<file path="src/rtl/upc_pkg.sv">
// upc_pkg: checkout FSM state type and default discount/expensive code tables
package upc_pkg;
    typedef enum logic [1:0] {IDLE, BUSY, ALARM} state_t;
    localparam logic [7:0] DEF_DISC_TABLE = 8'hEC;
    localparam logic [7:0] DEF_EXP_TABLE  = 8'hB1;
endpackage

</file>
<file path="src/rtl/upc_checkout_scan_edge.sv">
// scan_edge: two-flop synchroniser followed by a one-cycle rising-edge pulse
module scan_edge (
    input  logic clk,
    input  logic reset,
    input  logic d,
    output logic pulse
);
    logic [2:0] sh;
    always_ff @(posedge clk or posedge reset)
        if (reset) sh <= '0;
        else       sh <= {sh[1:0], d};
    assign pulse = sh[1] & ~sh[2];
endmodule

</file>
<file path="src/rtl/upc_checkout.sv">
// upc_checkout: scan checkout with discount/theft flags, saturating counters, sticky alarm.
// Define UPC_SCAN_SYNC_EN to synchronise scan_valid and accept only its rising edge.
module upc_checkout
    import upc_pkg::*;
#(
    parameter int                    UPC_W      = 3,
    parameter int                    CNT_W      = 8,
    parameter logic [2**UPC_W-1:0]   DISC_TABLE = DEF_DISC_TABLE,
    parameter logic [2**UPC_W-1:0]   EXP_TABLE  = DEF_EXP_TABLE
) (
    input  logic             clk,
    input  logic             reset,
    input  logic [UPC_W-1:0] upc,
    input  logic             mark,
    input  logic             scan_valid,
    input  logic             clear,
    output logic             ready,
    output logic             discounted,
    output logic             stolen,
    output logic             alarm,
    output logic [CNT_W-1:0] item_count,
    output logic [CNT_W-1:0] disc_count
);
    state_t state, state_nxt;
    logic   strobe, accept, is_disc, is_stolen;
`ifdef UPC_SCAN_SYNC_EN
    scan_edge u_scan_edge (
        .clk   (clk),
        .reset (reset),
        .d     (scan_valid),
        .pulse (strobe)
    );
`else
    assign strobe = scan_valid;
`endif
    assign ready     = state == IDLE;
    assign accept    = ready & strobe & ~clear;
    assign is_disc   = DISC_TABLE[upc];
    assign is_stolen = EXP_TABLE[upc] & ~mark;
    always_comb begin
        state_nxt = state;
        state_nxt = clear         ? IDLE :
                    accept        ? (is_stolen ? ALARM : BUSY) :
                    state == BUSY ? IDLE : state;
    end
    always_ff @(posedge clk or posedge reset)
        if (reset) state <= IDLE;
        else       state <= state_nxt;
    // counters hold at all-ones instead of wrapping
    always_ff @(posedge clk or posedge reset)
        if (reset) begin
            discounted <= 1'b0;
            stolen     <= 1'b0;
            alarm      <= 1'b0;
            item_count <= '0;
            disc_count <= '0;
        end else if (clear) begin
            discounted <= 1'b0;
            stolen     <= 1'b0;
            alarm      <= 1'b0;
            item_count <= '0;
            disc_count <= '0;
        end else if (accept) begin
            discounted <= is_disc;
            stolen     <= is_stolen;
            alarm      <= is_stolen;
            item_count <= item_count + CNT_W'(item_count != '1);
            disc_count <= disc_count + CNT_W'(is_disc && disc_count != '1);
        end
endmodule
</file>
<file path="config.mk">
export PLATFORM = ihp-sg13g2
export DESIGN_NAME = upc_checkout
export DESIGN_NICKNAME = d
export VERILOG_FILES = /design/src/rtl/upc_pkg.sv /design/src/rtl/upc_checkout_scan_edge.sv /design/src/rtl/upc_checkout.sv
export SDC_FILE = /design/constraint.sdc
export NUM_CORES = 1
export LEC_CHECK = 0
export ABC_AREA = 1
export BUFFER_PORTS_ARGS = -buffer_cell sg13g2_buf_2
export CAP_MARGIN = 10
export CORE_MARGIN = 20
export CORE_UTILIZATION = 35
export CTS_CLUSTER_DIAMETER = 30
export DETAILED_ROUTE_END_ITERATION = 10
export PLACE_DENSITY_LB_ADDON = 0.15
export SYNTH_ARGS = -nofsm -noshare
export SYNTH_HDL_FRONTEND = slang
export SYNTH_SLANG_ARGS = --single-unit
</file>
<file path="constraint.sdc">
create_clock -name clk -period 2.8 [get_ports clk]
set_input_delay 0.42 -clock clk [delete_from_list [all_inputs] [get_ports clk]]
set_output_delay 0.42 -clock clk [all_outputs]
set_load 0.01 [all_outputs]
</file>
==> results of run 1 <==
## worst min-delay path: stages, from the launching register on
cell and delay (ps):
sg13g2_dfrbpq_1 180, sg13g2_nand2_1 40, sg13g2_o21ai_1 40
## power breakdown
part	switching, uW	total (uW)	internal [uW]
Clock	60.6	126	65.6
Sequential	3.86	399	395
Combinational	22.6	35.5	12.8
Total	87.1	561	474
## routing by layer
metal / GRT usage, % / vias to the layer above
Metal1: - / 491
Metal2: 10.4 / 384
Metal3: 6.38 / 6
Metal4: 0 / 0
Metal5: 0 / -
## placed cells by master (no fill, tap or decap), drive strengths merged
cell type / n
a21oi: 11
a221oi: 1
and2: 2
and3: 2
buf: 35
dfrbpq: 20
inv: 20
nand2: 22
nand2b: 5
nand3: 6
nand4: 4
nor2: 14
nor2b: 1
nor3: 5
o21ai: 8
xnor2: 1
## path summary, 6_finish.rpt
kind	startpoint	slack, ps	end	depth (start not counted)
max in group asynchronous	reset	1970	state[0]$_DFFE_PP0P_	3
worst min-delay path	discounted$_DFFE_PP0P_	300	discounted$_DFFE_PP0P_	2
min in group asynchronous	reset	540	item_count[7]$_DFFE_PP0P_	2
worst max-delay path	upc[0]	1630	disc_count[5]$_DFFE_PP0P_	7
worst min register to register	discounted$_DFFE_PP0P_	300	discounted$_DFFE_PP0P_	2
worst max register to register	state[1]$_DFFE_PP0P_	1670	item_count[6]$_DFFE_PP0P_	7
## registers in the layout (all words and copies together) (netlist names)
signal      count
item_count      8
state           2
discounted      1
alarm           1
disc_count      8
## per-stage QoR
step                      instances  setup slack (ps)  cell area [um2]  util (%)  total power (uW)
after floorplan                 125              1650             1860         -               426
after global placement          152              1470             2090      42.4               440
after detailed placement        152              1450             2090      42.4               440
after CTS                       157              1650             2160      43.9               566
after global routing            157              1510             2160      43.9               584
final                           157              1630             2160      43.9               561
## logic make-up (layout without fill, tap and decap cells)
family | Yosys count | count (layout) | share of synthesized area, %
and+or+nand+nor | 61 | 61 | 28.7
buffers and inverters | 23 | 55 | 7.89
AOI/OAI and AO/OA | 20 | 20 | 10.0
DFF | 20 | 20 | 52.6
xor gates and xnor gates | 1 | 1 | 0.780
## area by class of cell
| class | instances | area (um2) |
|---|---|---|
| Timing Repair Buffer | 30 | 267 |
| Fill cell | 324 | 2770 |
| Inverter | 20 | 109 |
| Sequential cell | 20 | 980 |
| Multi-Input combinational cell | 82 | 735 |
| Clock buffer | 5 | 72.6 |
==> metrics.md, run 1 <==
| Metric | Value |
|---|---|
| H-tree levels | 2 |
| Area share of the largest cell type after synthesis | 52.6% |
| Final GP Congestion | 0.484 |
| Library cell contributing the largest single delay on the critical path | sg13g2_nor2_1 |
| Buffer cell driving the clock tree root | sg13g2_buf_4 |
| Post-CTS setup buffers | 0 |
| Upper clock frequency limit | 0.858 GHz |
| Clock Sinks | 20 |
| Top layer in use | Metal4 |
| Standard-cell row count | 18 |
| Die Y | 113 um |
| Fraction of final layout cells with drive strength greater than 1 | 24.2% |
| Slew @ Worst Pin | 227 ps |
| Maximum root-to-sink buffer count | 2 |
| WL Metal2 | 1900 um |
| Final period utilization | 41.6% |
| Metal4 wirelength from detailed routing | 18 um |
| Unrepaired setup endpoints after global routing | no |
| Hold WS | 299 ps |
| Total via count after detailed routing | 881 |
| Worst Path Class, Setup | input port to flop |
| Count of endpoints failing setup in the final report | 0 |
| Detailed placer's ending HPWL | 2730 um |
| Tap cell count | 0 |
| Worst path buffer plus inverter count | 1 |
| Total die area | 0.0128 mm2 |
| Cell leakage power | 0.178 uW |
| GRT overflow | 0 |
| Port Buffer Count | 27 |
| Clock transition at the registers of the reported paths | 40 ps |
| Layout area overhead | 16.2% |
| # hold bufs at CTS | 0 |
| Starting density of the core | 37.7% |
| Detailed Routing Iterations Pass 1 | 4 |
| Shortest period the worst path allows | 1170 ps |
| Post-synthesis instance area | 0.00186 mm2 |
| Result of the run | complete, no violations |
| Top cells by area in the synthesized netlist | sg13g2_dfrbpq_1, sg13g2_nand2_1, sg13g2_inv_1 |
| Mapped Nets | 133 |
| Cells along the critical path | buf_2 -> a21oi_1 -> nor2_1 -> nand2_1 -> nor2_1 -> a21oi_1 -> nor3_1 |
| Average routed wire per standard cell | 22.1 um |
| Critical Path Fanout Max | 5 |
| Placeable core region | 0.00493 mm2 |
| Maximum vdd drop | 2.07 mV |
| Max_cap viols | 0 |
| Library cell with the highest instance count after synthesis | sg13g2_nand2_1 |
| Post-cts resize count | 0 |
| Clock network latency to the later pin of the worst-skew pair | 190 ps |
| CP Launch Type | input port |
| Cell variety after synth | 21 |
| Dominant register cell in the synthesized netlist | sg13g2_dfrbpq_1 |
| Final hold violation count | 0 |
| Number of max-fanout violations in the final report | 0 |
| Final Max Slew Viols | 0 |
| Global-route usage over all layers | 4.06% |
| Most used standard cells in the synthesized netlist | sg13g2_nand2_1, sg13g2_dfrbpq_1, sg13g2_inv_1, sg13g2_nor2_1, sg13g2_a21oi_1 |
| Width of the die | 113 um |
| Initial antenna violation count | 0 |
| Via count of the first global-routing pass | 906 |
| Cell type with the largest total area after synthesis | sg13g2_dfrbpq_1 |
| Cell type group with the largest total delay on the critical path | simple AND/OR/NAND/NOR gates |
| Type of the worst min-delay path | flop to flop |
| Kind of capture point of the worst setup path | flop |
| CTS Buf Count | 5 |
| Setup Skew | 1.69 ps |
| Pin count of the biggest net entering global routing | 9 |
| Power density relative to cell area | 259 mW/mm2 |
| TritonCTS clock tree | built |
| Maximum single-stage delay on the critical path | 180 ps |
| Required time of the critical path | 2860 ps |
| Final WL | 3470 um |
| Net count reported at finish | 167 |
| Num ports | 28 |
| Yosys reg bits | 20 |
| Critical path arrival | 1220 ps |
| Setup TNS after final layout | 0 ps |
| Ratio of routed vias to standard cells | 5.61 |
| Antenna diode count | 0 |
| Drt drc | 0 |
| Cell count after synthesis | 125 |
| First-pass GRT wire length | 5510 um |
| Metal3 wire len | 1550 um |
| Number of violations reported at the end of detailed-routing iteration 0 | 63 |
| Relative max-transition margin | 90.9% |
| Routed Antenna Nets | 0 |
| Count of warnings emitted by yosys | 1 |
| Share of synthesized area occupied by flip-flops and latches | 52.6% |
| Syn Area/Cell | 14.9 um2 |
(Power assumes the default switching activity.)
==> run 2: changes to the inputs <==
--- a/config.mk
+++ b/config.mk
@@ -5,7 +5,7 @@
 export SDC_FILE = /design/constraint.sdc
 export NUM_CORES = 1
 export LEC_CHECK = 0
-export ABC_AREA = 1
+export ABC_AREA = 0
 export BUFFER_PORTS_ARGS = -buffer_cell sg13g2_buf_2
 export CAP_MARGIN = 10
 export CORE_MARGIN = 20
==> constraint.sdc (replaced) <==
create_clock -name clk -period 1.2 [get_ports clk]
set_input_delay 0.18 -clock clk [delete_from_list [all_inputs] [get_ports clk]]
set_output_delay 0.18 -clock clk [all_outputs]
set_load 0.01 [all_outputs]
==> metrics.md, run 2 <==
| Metric | Value |
|---|---|
| Cells along the critical path | or2_1 -> nor3_2 -> and4_1 -> a221oi_1 (was buf_2 -> a21oi_1 -> nor2_1 -> nand2_1 -> nor2_1 -> a21oi_1 -> nor3_1) |
| Library cell contributing the largest single delay on the critical path | sg13g2_nor3_2 (was sg13g2_nor2_1) |
| Total via count after detailed routing | 901 (was 881) |
| Via count of the first global-routing pass | 935 (was 906) |
| Fraction of final layout cells with drive strength greater than 1 | 24.0% (was 24.2%) |
| Switching share of power | 15.2% (was 15.5%) |
| Antenna diode count | 0 (unchanged) |
| Shortest period the worst path allows | 1050 ps |
| Slew @ Worst Pin | 238 ps (was 227 ps) |
| Worst Path Class, Setup | flop to flop (was input port to flop) |
| Port Buffer Count | 27 (unchanged) |
| Top cells by area in the synthesized netlist | sg13g2_dfrbpq_1, sg13g2_a21oi_1, sg13g2_nand2_1 (was sg13g2_dfrbpq_1, sg13g2_nand2_1, sg13g2_inv_1) |
| Metal3 wire len | 1590 um (was 1550 um) |
| Cell count after synthesis | 117 (was 125) |
| Yosys reg bits | 20 (unchanged) |
| Power density relative to cell area | 590 mW/mm2 (was 259 mW/mm2) |
| Required time of the critical path | 1260 ps (was 2860 ps) |
| Utilization of the core after routing | 44.5% (was 43.9%) |
| Dominant register cell in the synthesized netlist | sg13g2_dfrbpq_1 (unchanged) |
| TritonCTS clock tree | built (unchanged) |
| Area share of the largest cell type after synthesis | 51.8% (was 52.6%) |
| Critical Path Fanout Max | 8 (was 5) |
| Standard-cell row count | 18 (unchanged) |
| Type of the worst min-delay path | input port to flop (was flop to flop) |
| Global-route usage over all layers | 4.16% (was 4.06%) |
| Net switching power figure | 198 uW (was 87.1 uW) |
| Average routed wire per standard cell | 24.3 um (was 22.1 um) |
| Net count reported at finish | 160 (was 167) |
| Highest-count cells in the layout ignoring fill and taps | sg13g2_buf_2, sg13g2_dfrbpq_1, sg13g2_a21oi_1 (was sg13g2_buf_2, sg13g2_nand2_1, sg13g2_inv_1, sg13g2_dfrbpq_1, sg13g2_nor2_1) |
| Most used standard cells in the synthesized netlist | sg13g2_dfrbpq_1, sg13g2_a21oi_1, sg13g2_nand2_1, sg13g2_inv_1 (was sg13g2_nand2_1, sg13g2_dfrbpq_1, sg13g2_inv_1, sg13g2_nor2_1, sg13g2_a21oi_1) |
| Final Max Slew Viols | 0 (unchanged) |
| Setup Skew | 1.40 ps (was 1.69 ps) |
| Number of violations reported at the end of detailed-routing iteration 0 | 54 (was 63) |
| Final GP Congestion | 0.494 (was 0.484) |
| Cell variety after synth | 23 (was 21) |
| Metal4 wirelength from detailed routing | 39 um (was 18 um) |
| Starting density of the core | 38.1% (was 37.7%) |
| Count of endpoints failing setup in the final report | 0 (unchanged) |
| Leading cell type in the layout, fill and taps excluded | sg13g2_buf_2 (unchanged) |
| Power after layout | 1300 uW (was 561 uW) |
| Drt drc | 0 (unchanged) |
| Setup TNS after final layout | 0 ps (unchanged) |
| First-pass GRT wire length | 5660 um (was 5510 um) |
| CTS Buf Count | 5 (unchanged) |
| Multi-input gate area | 835 um2 (was 735 um2) |
| H-tree levels | 2 (unchanged) |
| Maximum root-to-sink buffer count | 2 (unchanged) |
| Final period utilization | 87.4% |
| Relative max-transition margin | 90.5% (was 90.9%) |
| Clock transition at the registers of the reported paths | 40 ps (about the same) |
| Critical path arrival | 1110 ps (was 1220 ps) |
| Count of warnings emitted by yosys | 1 (unchanged) |
| Final WL | 3650 um (was 3470 um) |
| Detailed Routing Iterations Pass 1 | 3 (was 4) |
| Pin count of the biggest net entering global routing | 9 (unchanged) |
| Routed Antenna Nets | 0 (unchanged) |
| Cell type with the largest total area after synthesis | sg13g2_dfrbpq_1 (unchanged) |
| Number of inserted filler cells in the final layout | 303 (was 324) |
| Library cell with the highest instance count after synthesis | sg13g2_dfrbpq_1 (was sg13g2_nand2_1) |
| Die Y | 114 um (was 113 um) |
| # hold bufs at CTS | 0 (unchanged) |
| Max_cap viols | 0 (unchanged) |
| Area taken by flip-flops and latches | 980 um2 (unchanged) |
| Clock network latency to the later pin of the worst-skew pair | 190 ps (about the same) |
| Internal cell power | 1110 uW (was 474 uW) |
| Post-synthesis instance area | 0.00189 mm2 (was 0.00186 mm2) |
| WL Metal2 | 2020 um (was 1900 um) |
| Tap cell count | 0 (unchanged) |
| Width of the die | 114 um (was 113 um) |
| Unrepaired setup endpoints after global routing | no (unchanged) |
| Combinational cell fraction of total power | 6.3% (about the same) |
| Post-cts resize count | 0 (unchanged) |
| Kind of capture point of the worst setup path | flop (unchanged) |
| Cell leakage power | 0.181 uW (was 0.178 uW) |
| Post-CTS setup buffers | 0 (unchanged) |
| CP Launch Type | flop (was input port) |
| Placeable core region | 0.00496 mm2 (was 0.00493 mm2) |
| Num ports | 28 (unchanged) |
| Layout area overhead | 16.8% (was 16.2%) |
| GRT overflow | 0 (unchanged) |
| Seq pwr share | 71.5% (was 71.2%) |
| Mapped Nets | 125 (was 133) |
| Initial antenna violation count | 0 (unchanged) |
| Number of max-fanout violations in the final report | 0 (unchanged) |
| Registers with the most flip-flops | disc_count: 8 flops, item_count: 8 flops, state: 2 flops (unchanged) |
| Power share of the clock group | 22.2% (was 22.5%) |
| Maximum single-stage delay on the critical path | 250 ps (was 180 ps) |
| Final hold violation count | 0 (unchanged) |
| Syn Area/Cell | 16.2 um2 (was 14.9 um2) |
| Buffer cell driving the clock tree root | sg13g2_buf_4 (unchanged) |
| Detailed placer's ending HPWL | 2840 um (was 2730 um) |
| Result of the run | complete, no violations (unchanged) |
| Clock Sinks | 20 (unchanged) |
| Share of synthesized area occupied by flip-flops and latches | 51.8% (was 52.6%) |
| Maximum vdd drop | 2.70 mV (was 2.07 mV) |
| Upper clock frequency limit | 0.953 GHz |
| Total die area | 0.0129 mm2 (was 0.0128 mm2) |
| Ratio of routed vias to standard cells | 6.01 (was 5.61) |
-- run 2: changes by cell type in the layout (fill, tap and decap cells not counted), moves of 2 or more --
| cell | previous run | this run |
|---|---|---|
| sg13g2_nor3_1 | 3 | 6 |
| sg13g2_nand2_1 | 21 | 11 |
| sg13g2_nand3_1 | 6 | 4 |
| sg13g2_nor2_1 | 13 | 8 |
| sg13g2_and3_1 | 2 | 5 |
| sg13g2_and2_1 | 2 | 5 |
| sg13g2_and4_1 | 0 | 3 |
| sg13g2_nand2b_1 | 4 | 2 |
| sg13g2_or2_1 | 0 | 2 |
| sg13g2_a21oi_1 | 11 | 17 |
| sg13g2_nor2b_1 | 0 | 2 |
| sg13g2_inv_1 | 20 | 9 |
-- run 2: path summary, 6_finish.rpt --
| kind | from | end | slack (ps) | depth (start not counted) |
|---|---|---|---|---|
| max reg2reg | state[1]$_DFFE_PP0P_ | item_count[6]$_DFFE_PP0P_ | 150 | 4 |
| min reg2reg | discounted$_DFFE_PP0P_ | discounted$_DFFE_PP0P_ | 300 | 2 |
| max in group asynchronous | reset | item_count[2]$_DFFE_PP0P_ | 580 | 3 |
| min in group asynchronous | reset | item_count[6]$_DFFE_PP0P_ | 330 | 2 |
| min | clear | alarm$_DFFE_PP0P_ | 170 | 2 |
| max | state[1]$_DFFE_PP0P_ | item_count[6]$_DFFE_PP0P_ | 150 | 4 |
-- run 2: per-layer routing --
metal,track usage [%],up-vias,part of all wire (%)
Metal1,-,494,-
Metal2,10.5,403,55
Metal3,6.64,4,44
Metal4,0,0,1.1
Metal5,0,-,0
-- run 2: worst max-delay path, delay by kind of cell (launching register included) --
family	cells	cell delay [ps]
flip-flops	1	190
AND/OR/NAND/NOR	3	660
AO/OA/AOI/OAI	1	70
-- run 2: power by group through the flow --
| stage | clock network [uW] | logic [uW] | registers, uW |
|---|---|---|---|
| final | 290 | 81.5 | 932 |
| after detailed placement | 0 | 83.3 | 942 |
| after global placement | 0 | 82.6 | 942 |
| after floorplan | 0 | 46.6 | 943 |
| after global routing | 330 | 91.4 | 932 |
| after CTS | 300 | 83.2 | 932 |
-- run 2: logic make-up after synthesis --
kind of cell | after synthesis | synth area share, %
buf+inv | 12 | 4.12
flops | 20 | 51.8
mux | 1 | 0.959
simple gates | 57 | 29.7
compound gates | 27 | 13.4
-- run 2: metrics by stage --
step | hold WS (ps) | instance area (um2) | setup WS (ps) | cells
3_5_place_dp | 292 | 2140 | 159 | 145
3_3_place_gp | 292 | 2140 | 194 | 145
4_1_cts | 166 | 2210 | 148 | 150
6_report | 168 | 2210 | 151 | 150
5_1_grt | 168 | 2210 | 71.9 | 150
2_1_floorplan | 239 | 1890 | 265 | 117
-- run 2: area by class of cell --
cell class                      instances  share of cell area [%]
Timing Repair Buffer                   31                    12.4
Sequential cell                        20                    44.3
Multi-Input combinational cell         85                    37.8
Inverter                                9                    2.22
Clock buffer                            5                    3.28
==> run 3: changes to the inputs <==
--- a/config.mk
+++ b/config.mk
@@ -15,4 +15,5 @@
 export PLACE_DENSITY_LB_ADDON = 0.15
 export SYNTH_ARGS = -nofsm -noshare
 export SYNTH_HDL_FRONTEND = slang
+export SYNTH_HIERARCHICAL = 1
 export SYNTH_SLANG_ARGS = --single-unit
==> constraint.sdc (replaced) <==
create_clock -name clk -period 0.9 [get_ports clk]
set_input_delay 0.135 -clock clk [delete_from_list [all_inputs] [get_ports clk]]
set_output_delay 0.135 -clock clk [all_outputs]
set_load 0.01 [all_outputs]
==> metrics.md, run 3 <==
| Metric | Value |
|---|---|
| Result of the run | complete, but fails checks (was complete, no violations) |
| Violations in the final reports | negative setup slack |
| Beginning of the worst register-to-register path | state[0]$_DFFE_PP0P_ (was state[1]$_DFFE_PP0P_) |
| First-pass GRT wire length | 6620 um (was 5660 um) |
| Critical Path Fanout Max | 7 (was 8) |
| WL Metal2 | 2630 um (was 2020 um) |
| Hold WS | 118 ps (was 168 ps) |
| Power share of the clock group | 23.6% (was 22.2%) |
| Cell type group with the largest total delay on the critical path | simple AND/OR/NAND/NOR gates (unchanged) |
| Cell count after synthesis | 117 (unchanged) |
| Multi-input gate area | 934 um2 (was 835 um2) |
| Num ports | 28 (unchanged) |
| Unrepaired setup endpoints after global routing | yes (was no) |
| CP Launch Type | flop (unchanged) |
| Required time of the critical path | 940 ps (was 1260 ps) |
| Dominant register cell in the synthesized netlist | sg13g2_dfrbpq_1 (unchanged) |
| Share of synthesized area occupied by flip-flops and latches | 51.8% (unchanged) |
| Die Y | 114 um (unchanged) |
| Detailed Routing Iterations Pass 1 | 4 (was 3) |
| Cell variety after synth | 23 (unchanged) |
| Metal4 wirelength from detailed routing | 65 um (was 39 um) |
| Clock transition at the registers of the reported paths | 40 ps (about the same) |
| Switching share of power | 16.8% (was 15.2%) |
| Library cell with the highest instance count after synthesis | sg13g2_dfrbpq_1 (unchanged) |
| Final period utilization | 110% (was 87.4%) |
| Top layer in use | Metal4 (unchanged) |
| Library cell contributing the largest single delay on the critical path | sg13g2_or2_2 (was sg13g2_nor3_2) |
| Final hold violation count | 0 (unchanged) |
| Total via count after detailed routing | 1077 (was 901) |
| Total die area | 0.0129 mm2 (unchanged) |
| CTS Buf Count | 5 (unchanged) |
| Maximum root-to-sink buffer count | 2 (unchanged) |
| Net switching power figure | 317 uW (was 198 uW) |
| Leading cell type in the layout, fill and taps excluded | sg13g2_buf_1 (was sg13g2_buf_2) |
| Detailed placer's ending HPWL | 3230 um (was 2840 um) |
| Via count of the first global-routing pass | 1061 (was 935) |
| H-tree levels | 2 (unchanged) |
| Routed Antenna Nets | 0 (unchanged) |
| Number of violations reported at the end of detailed-routing iteration 0 | 39 (was 54) |
| Metal3 wire len | 1820 um (was 1590 um) |
| Number of inserted filler cells in the final layout | 290 (was 303) |
| Average routed wire per standard cell | 22.9 um (was 24.3 um) |
| Maximum vdd drop | 5.02 mV (was 2.70 mV) |
| Pre-CTS WS | -114 ps (was 159 ps) |
| Most used standard cells in the synthesized netlist | sg13g2_dfrbpq_1, sg13g2_a21oi_1, sg13g2_nand2_1, sg13g2_inv_1 (unchanged) |
| Drt drc | 0 (unchanged) |
| Pin count of the biggest net entering global routing | 9 (unchanged) |
| Seq pwr share | 65.7% (was 71.5%) |
| Worst Path Class, Setup | flop to flop (unchanged) |
| Final Max Slew Viols | 0 (unchanged) |
| Initial antenna violation count | 0 (unchanged) |
| Area share of the largest cell type after synthesis | 51.8% (unchanged) |
| Critical path arrival | 1030 ps (was 1110 ps) |
| Ratio of routed vias to standard cells | 5.47 (was 6.01) |
| Setup TNS after final layout | -746 ps (was 0 ps) |
| Maximum single-stage delay on the critical path | 190 ps (was 250 ps) |
| Global-route usage over all layers | 4.79% (was 4.16%) |
| Final WL | 4520 um (was 3650 um) |
| Buffer cell driving the clock tree root | sg13g2_buf_4 (unchanged) |
| Number of max-fanout violations in the final report | 0 (unchanged) |
| Count of warnings emitted by yosys | 3 (was 1) |
| Dpl cell area | 0.00237 mm2 (was 0.00214 mm2) |
| Mapped Nets | 125 (unchanged) |
| Net count reported at finish | 204 (was 160) |
| Start point of the worst hold path | clear (unchanged) |
| Area taken by flip-flops and latches | 983 um2 (was 980 um2) |
| Kind of capture point of the worst setup path | flop (unchanged) |
| Post-route design area | 0.00275 mm2 (was 0.00221 mm2) |
| Power density relative to cell area | 686 mW/mm2 (was 590 mW/mm2) |
| Power after layout | 1880 uW (was 1300 uW) |
| Critical Path Source | state[0]$_DFFE_PP0P_ (was state[1]$_DFFE_PP0P_) |
| Worst path buffer plus inverter count | 1 (was 0) |
| Post-synthesis instance area | 0.00189 mm2 (unchanged) |
| Count of endpoints failing setup in the final report | 18 (was 0) |
| Clock Sinks | 20 (unchanged) |
| Upper clock frequency limit | 1.01 GHz (was 0.953 GHz) |
| Syn Area/Cell | 16.2 um2 (unchanged) |
| Registers with the most flip-flops | disc_count: 8 flops, item_count: 8 flops, state: 2 flops (unchanged) |
| Highest-count cells in the layout ignoring fill and taps | sg13g2_buf_1, sg13g2_buf_2, sg13g2_dfrbpq_1 (was sg13g2_buf_2, sg13g2_dfrbpq_1, sg13g2_a21oi_1) |
| # hold bufs at CTS | 0 (unchanged) |
| TritonCTS clock tree | built (unchanged) |
| Standard-cell row count | 18 (unchanged) |
| Cell type with the largest total area after synthesis | sg13g2_dfrbpq_1 (unchanged) |
| Cell leakage power | 0.153 uW (was 0.181 uW) |
| Clock network latency to the later pin of the worst-skew pair | 190 ps (about the same) |
| Fraction of final layout cells with drive strength greater than 1 | 35.5% (was 24.0%) |
| Yosys reg bits | 20 (unchanged) |
| GRT overflow | 0 (unchanged) |
| Type of the worst min-delay path | input port to flop (unchanged) |
| Cells along the critical path | or2_2 -> nor3_2 -> buf_8 -> nand3_1 -> a221oi_1 (was or2_1 -> nor3_2 -> and4_1 -> a221oi_1) |
| Width of the die | 114 um (unchanged) |
| Max_cap viols | 0 (unchanged) |
| Antenna diode count | 0 (unchanged) |
| Port Buffer Count | 27 (unchanged) |
| Slew @ Worst Pin | 205 ps (was 238 ps) |
| Worst path setup slack after routing | -90.8 ps (was 151 ps) |
| Setup Skew | 3.25 ps (was 1.40 ps) |
| Tap cell count | 0 (unchanged) |
| Combinational cell fraction of total power | 10.7% (was 6.3%) |
| Top cells by area in the synthesized netlist | sg13g2_dfrbpq_1, sg13g2_a21oi_1, sg13g2_nand2_1 (unchanged) |
| Placeable core region | 0.00496 mm2 (unchanged) |
| Shortest period the worst path allows | 991 ps (was 1050 ps) |
| Layout area overhead | 45.1% (was 16.8%) |
| Starting density of the core | 38.1% (unchanged) |
| Internal cell power | 1570 uW (was 1110 uW) |
| Final GP Congestion | 0.492 (was 0.494) |
| Relative max-transition margin | 91.8% (was 90.5%) |
==> run 3: what timing repair did <==
action,4_1_cts,5_1_grt
gates cloned,0,0
pin swaps,13,17
setup buffers,9,5
resized for setup,8,26
setup endpoints to repair,18,21
==> run 3: metal layers <==
layer / global-route usage, % / vias up
Metal4: 0 / 0
Metal2: 12.4 / 482
Metal1: - / 585
Metal5: 0 / -
Metal3: 7.44 / 10
==> run 3: path summary, 6_finish.rpt <==
kind,end,slack (ps),depth (start not counted)
min in group asynchronous,item_count[4]$_DFFE_PP0P_,240,2
max in group asynchronous,disc_count[4]$_DFFE_PP0P_,440,3
max,item_count[6]$_DFFE_PP0P_,-90,5
min,item_count[7]$_DFFE_PP0P_,120,2
max reg2reg,item_count[6]$_DFFE_PP0P_,-90,5
min reg2reg,discounted$_DFFE_PP0P_,310,2
==> run 3: through the flow <==
step	std cells	util (%)
floorplan	117	-
global placement	176	47.7
detailed placement	176	47.7
CTS	193	52.0
global route	197	55.3
finish	197	55.3
==> run 3: cell families (layout without fill, tap and decap cells) <==
kind of cell	Yosys count	after routing	share of synthesized area (%)
AO/OA/AOI/OAI	27	27	13.4
buffers and inverters	12	92	4.12
AND/OR/NAND/NOR	57	57	29.7
multiplexers	1	1	0.959
flip-flops	20	20	51.8
==> run 3: power groups by stage <==
stage | clock network (uW) | registers, uW | logic (uW)
2_1_floorplan | 0 | 1260 | 62.2
3_3_place_gp | 0 | 1250 | 139
3_5_place_dp | 0 | 1250 | 140
4_1_cts | 459 | 1240 | 157
5_1_grt | 497 | 1240 | 217
6_report | 445 | 1240 | 201
==> run 3: cell type report <==
cell class	count	share of cell area (%)
clock buffer	8	3.44
inverter	9	2.25
timing repair buffer	75	24.5
multi-input combinational	85	34.0
sequential	20	35.8
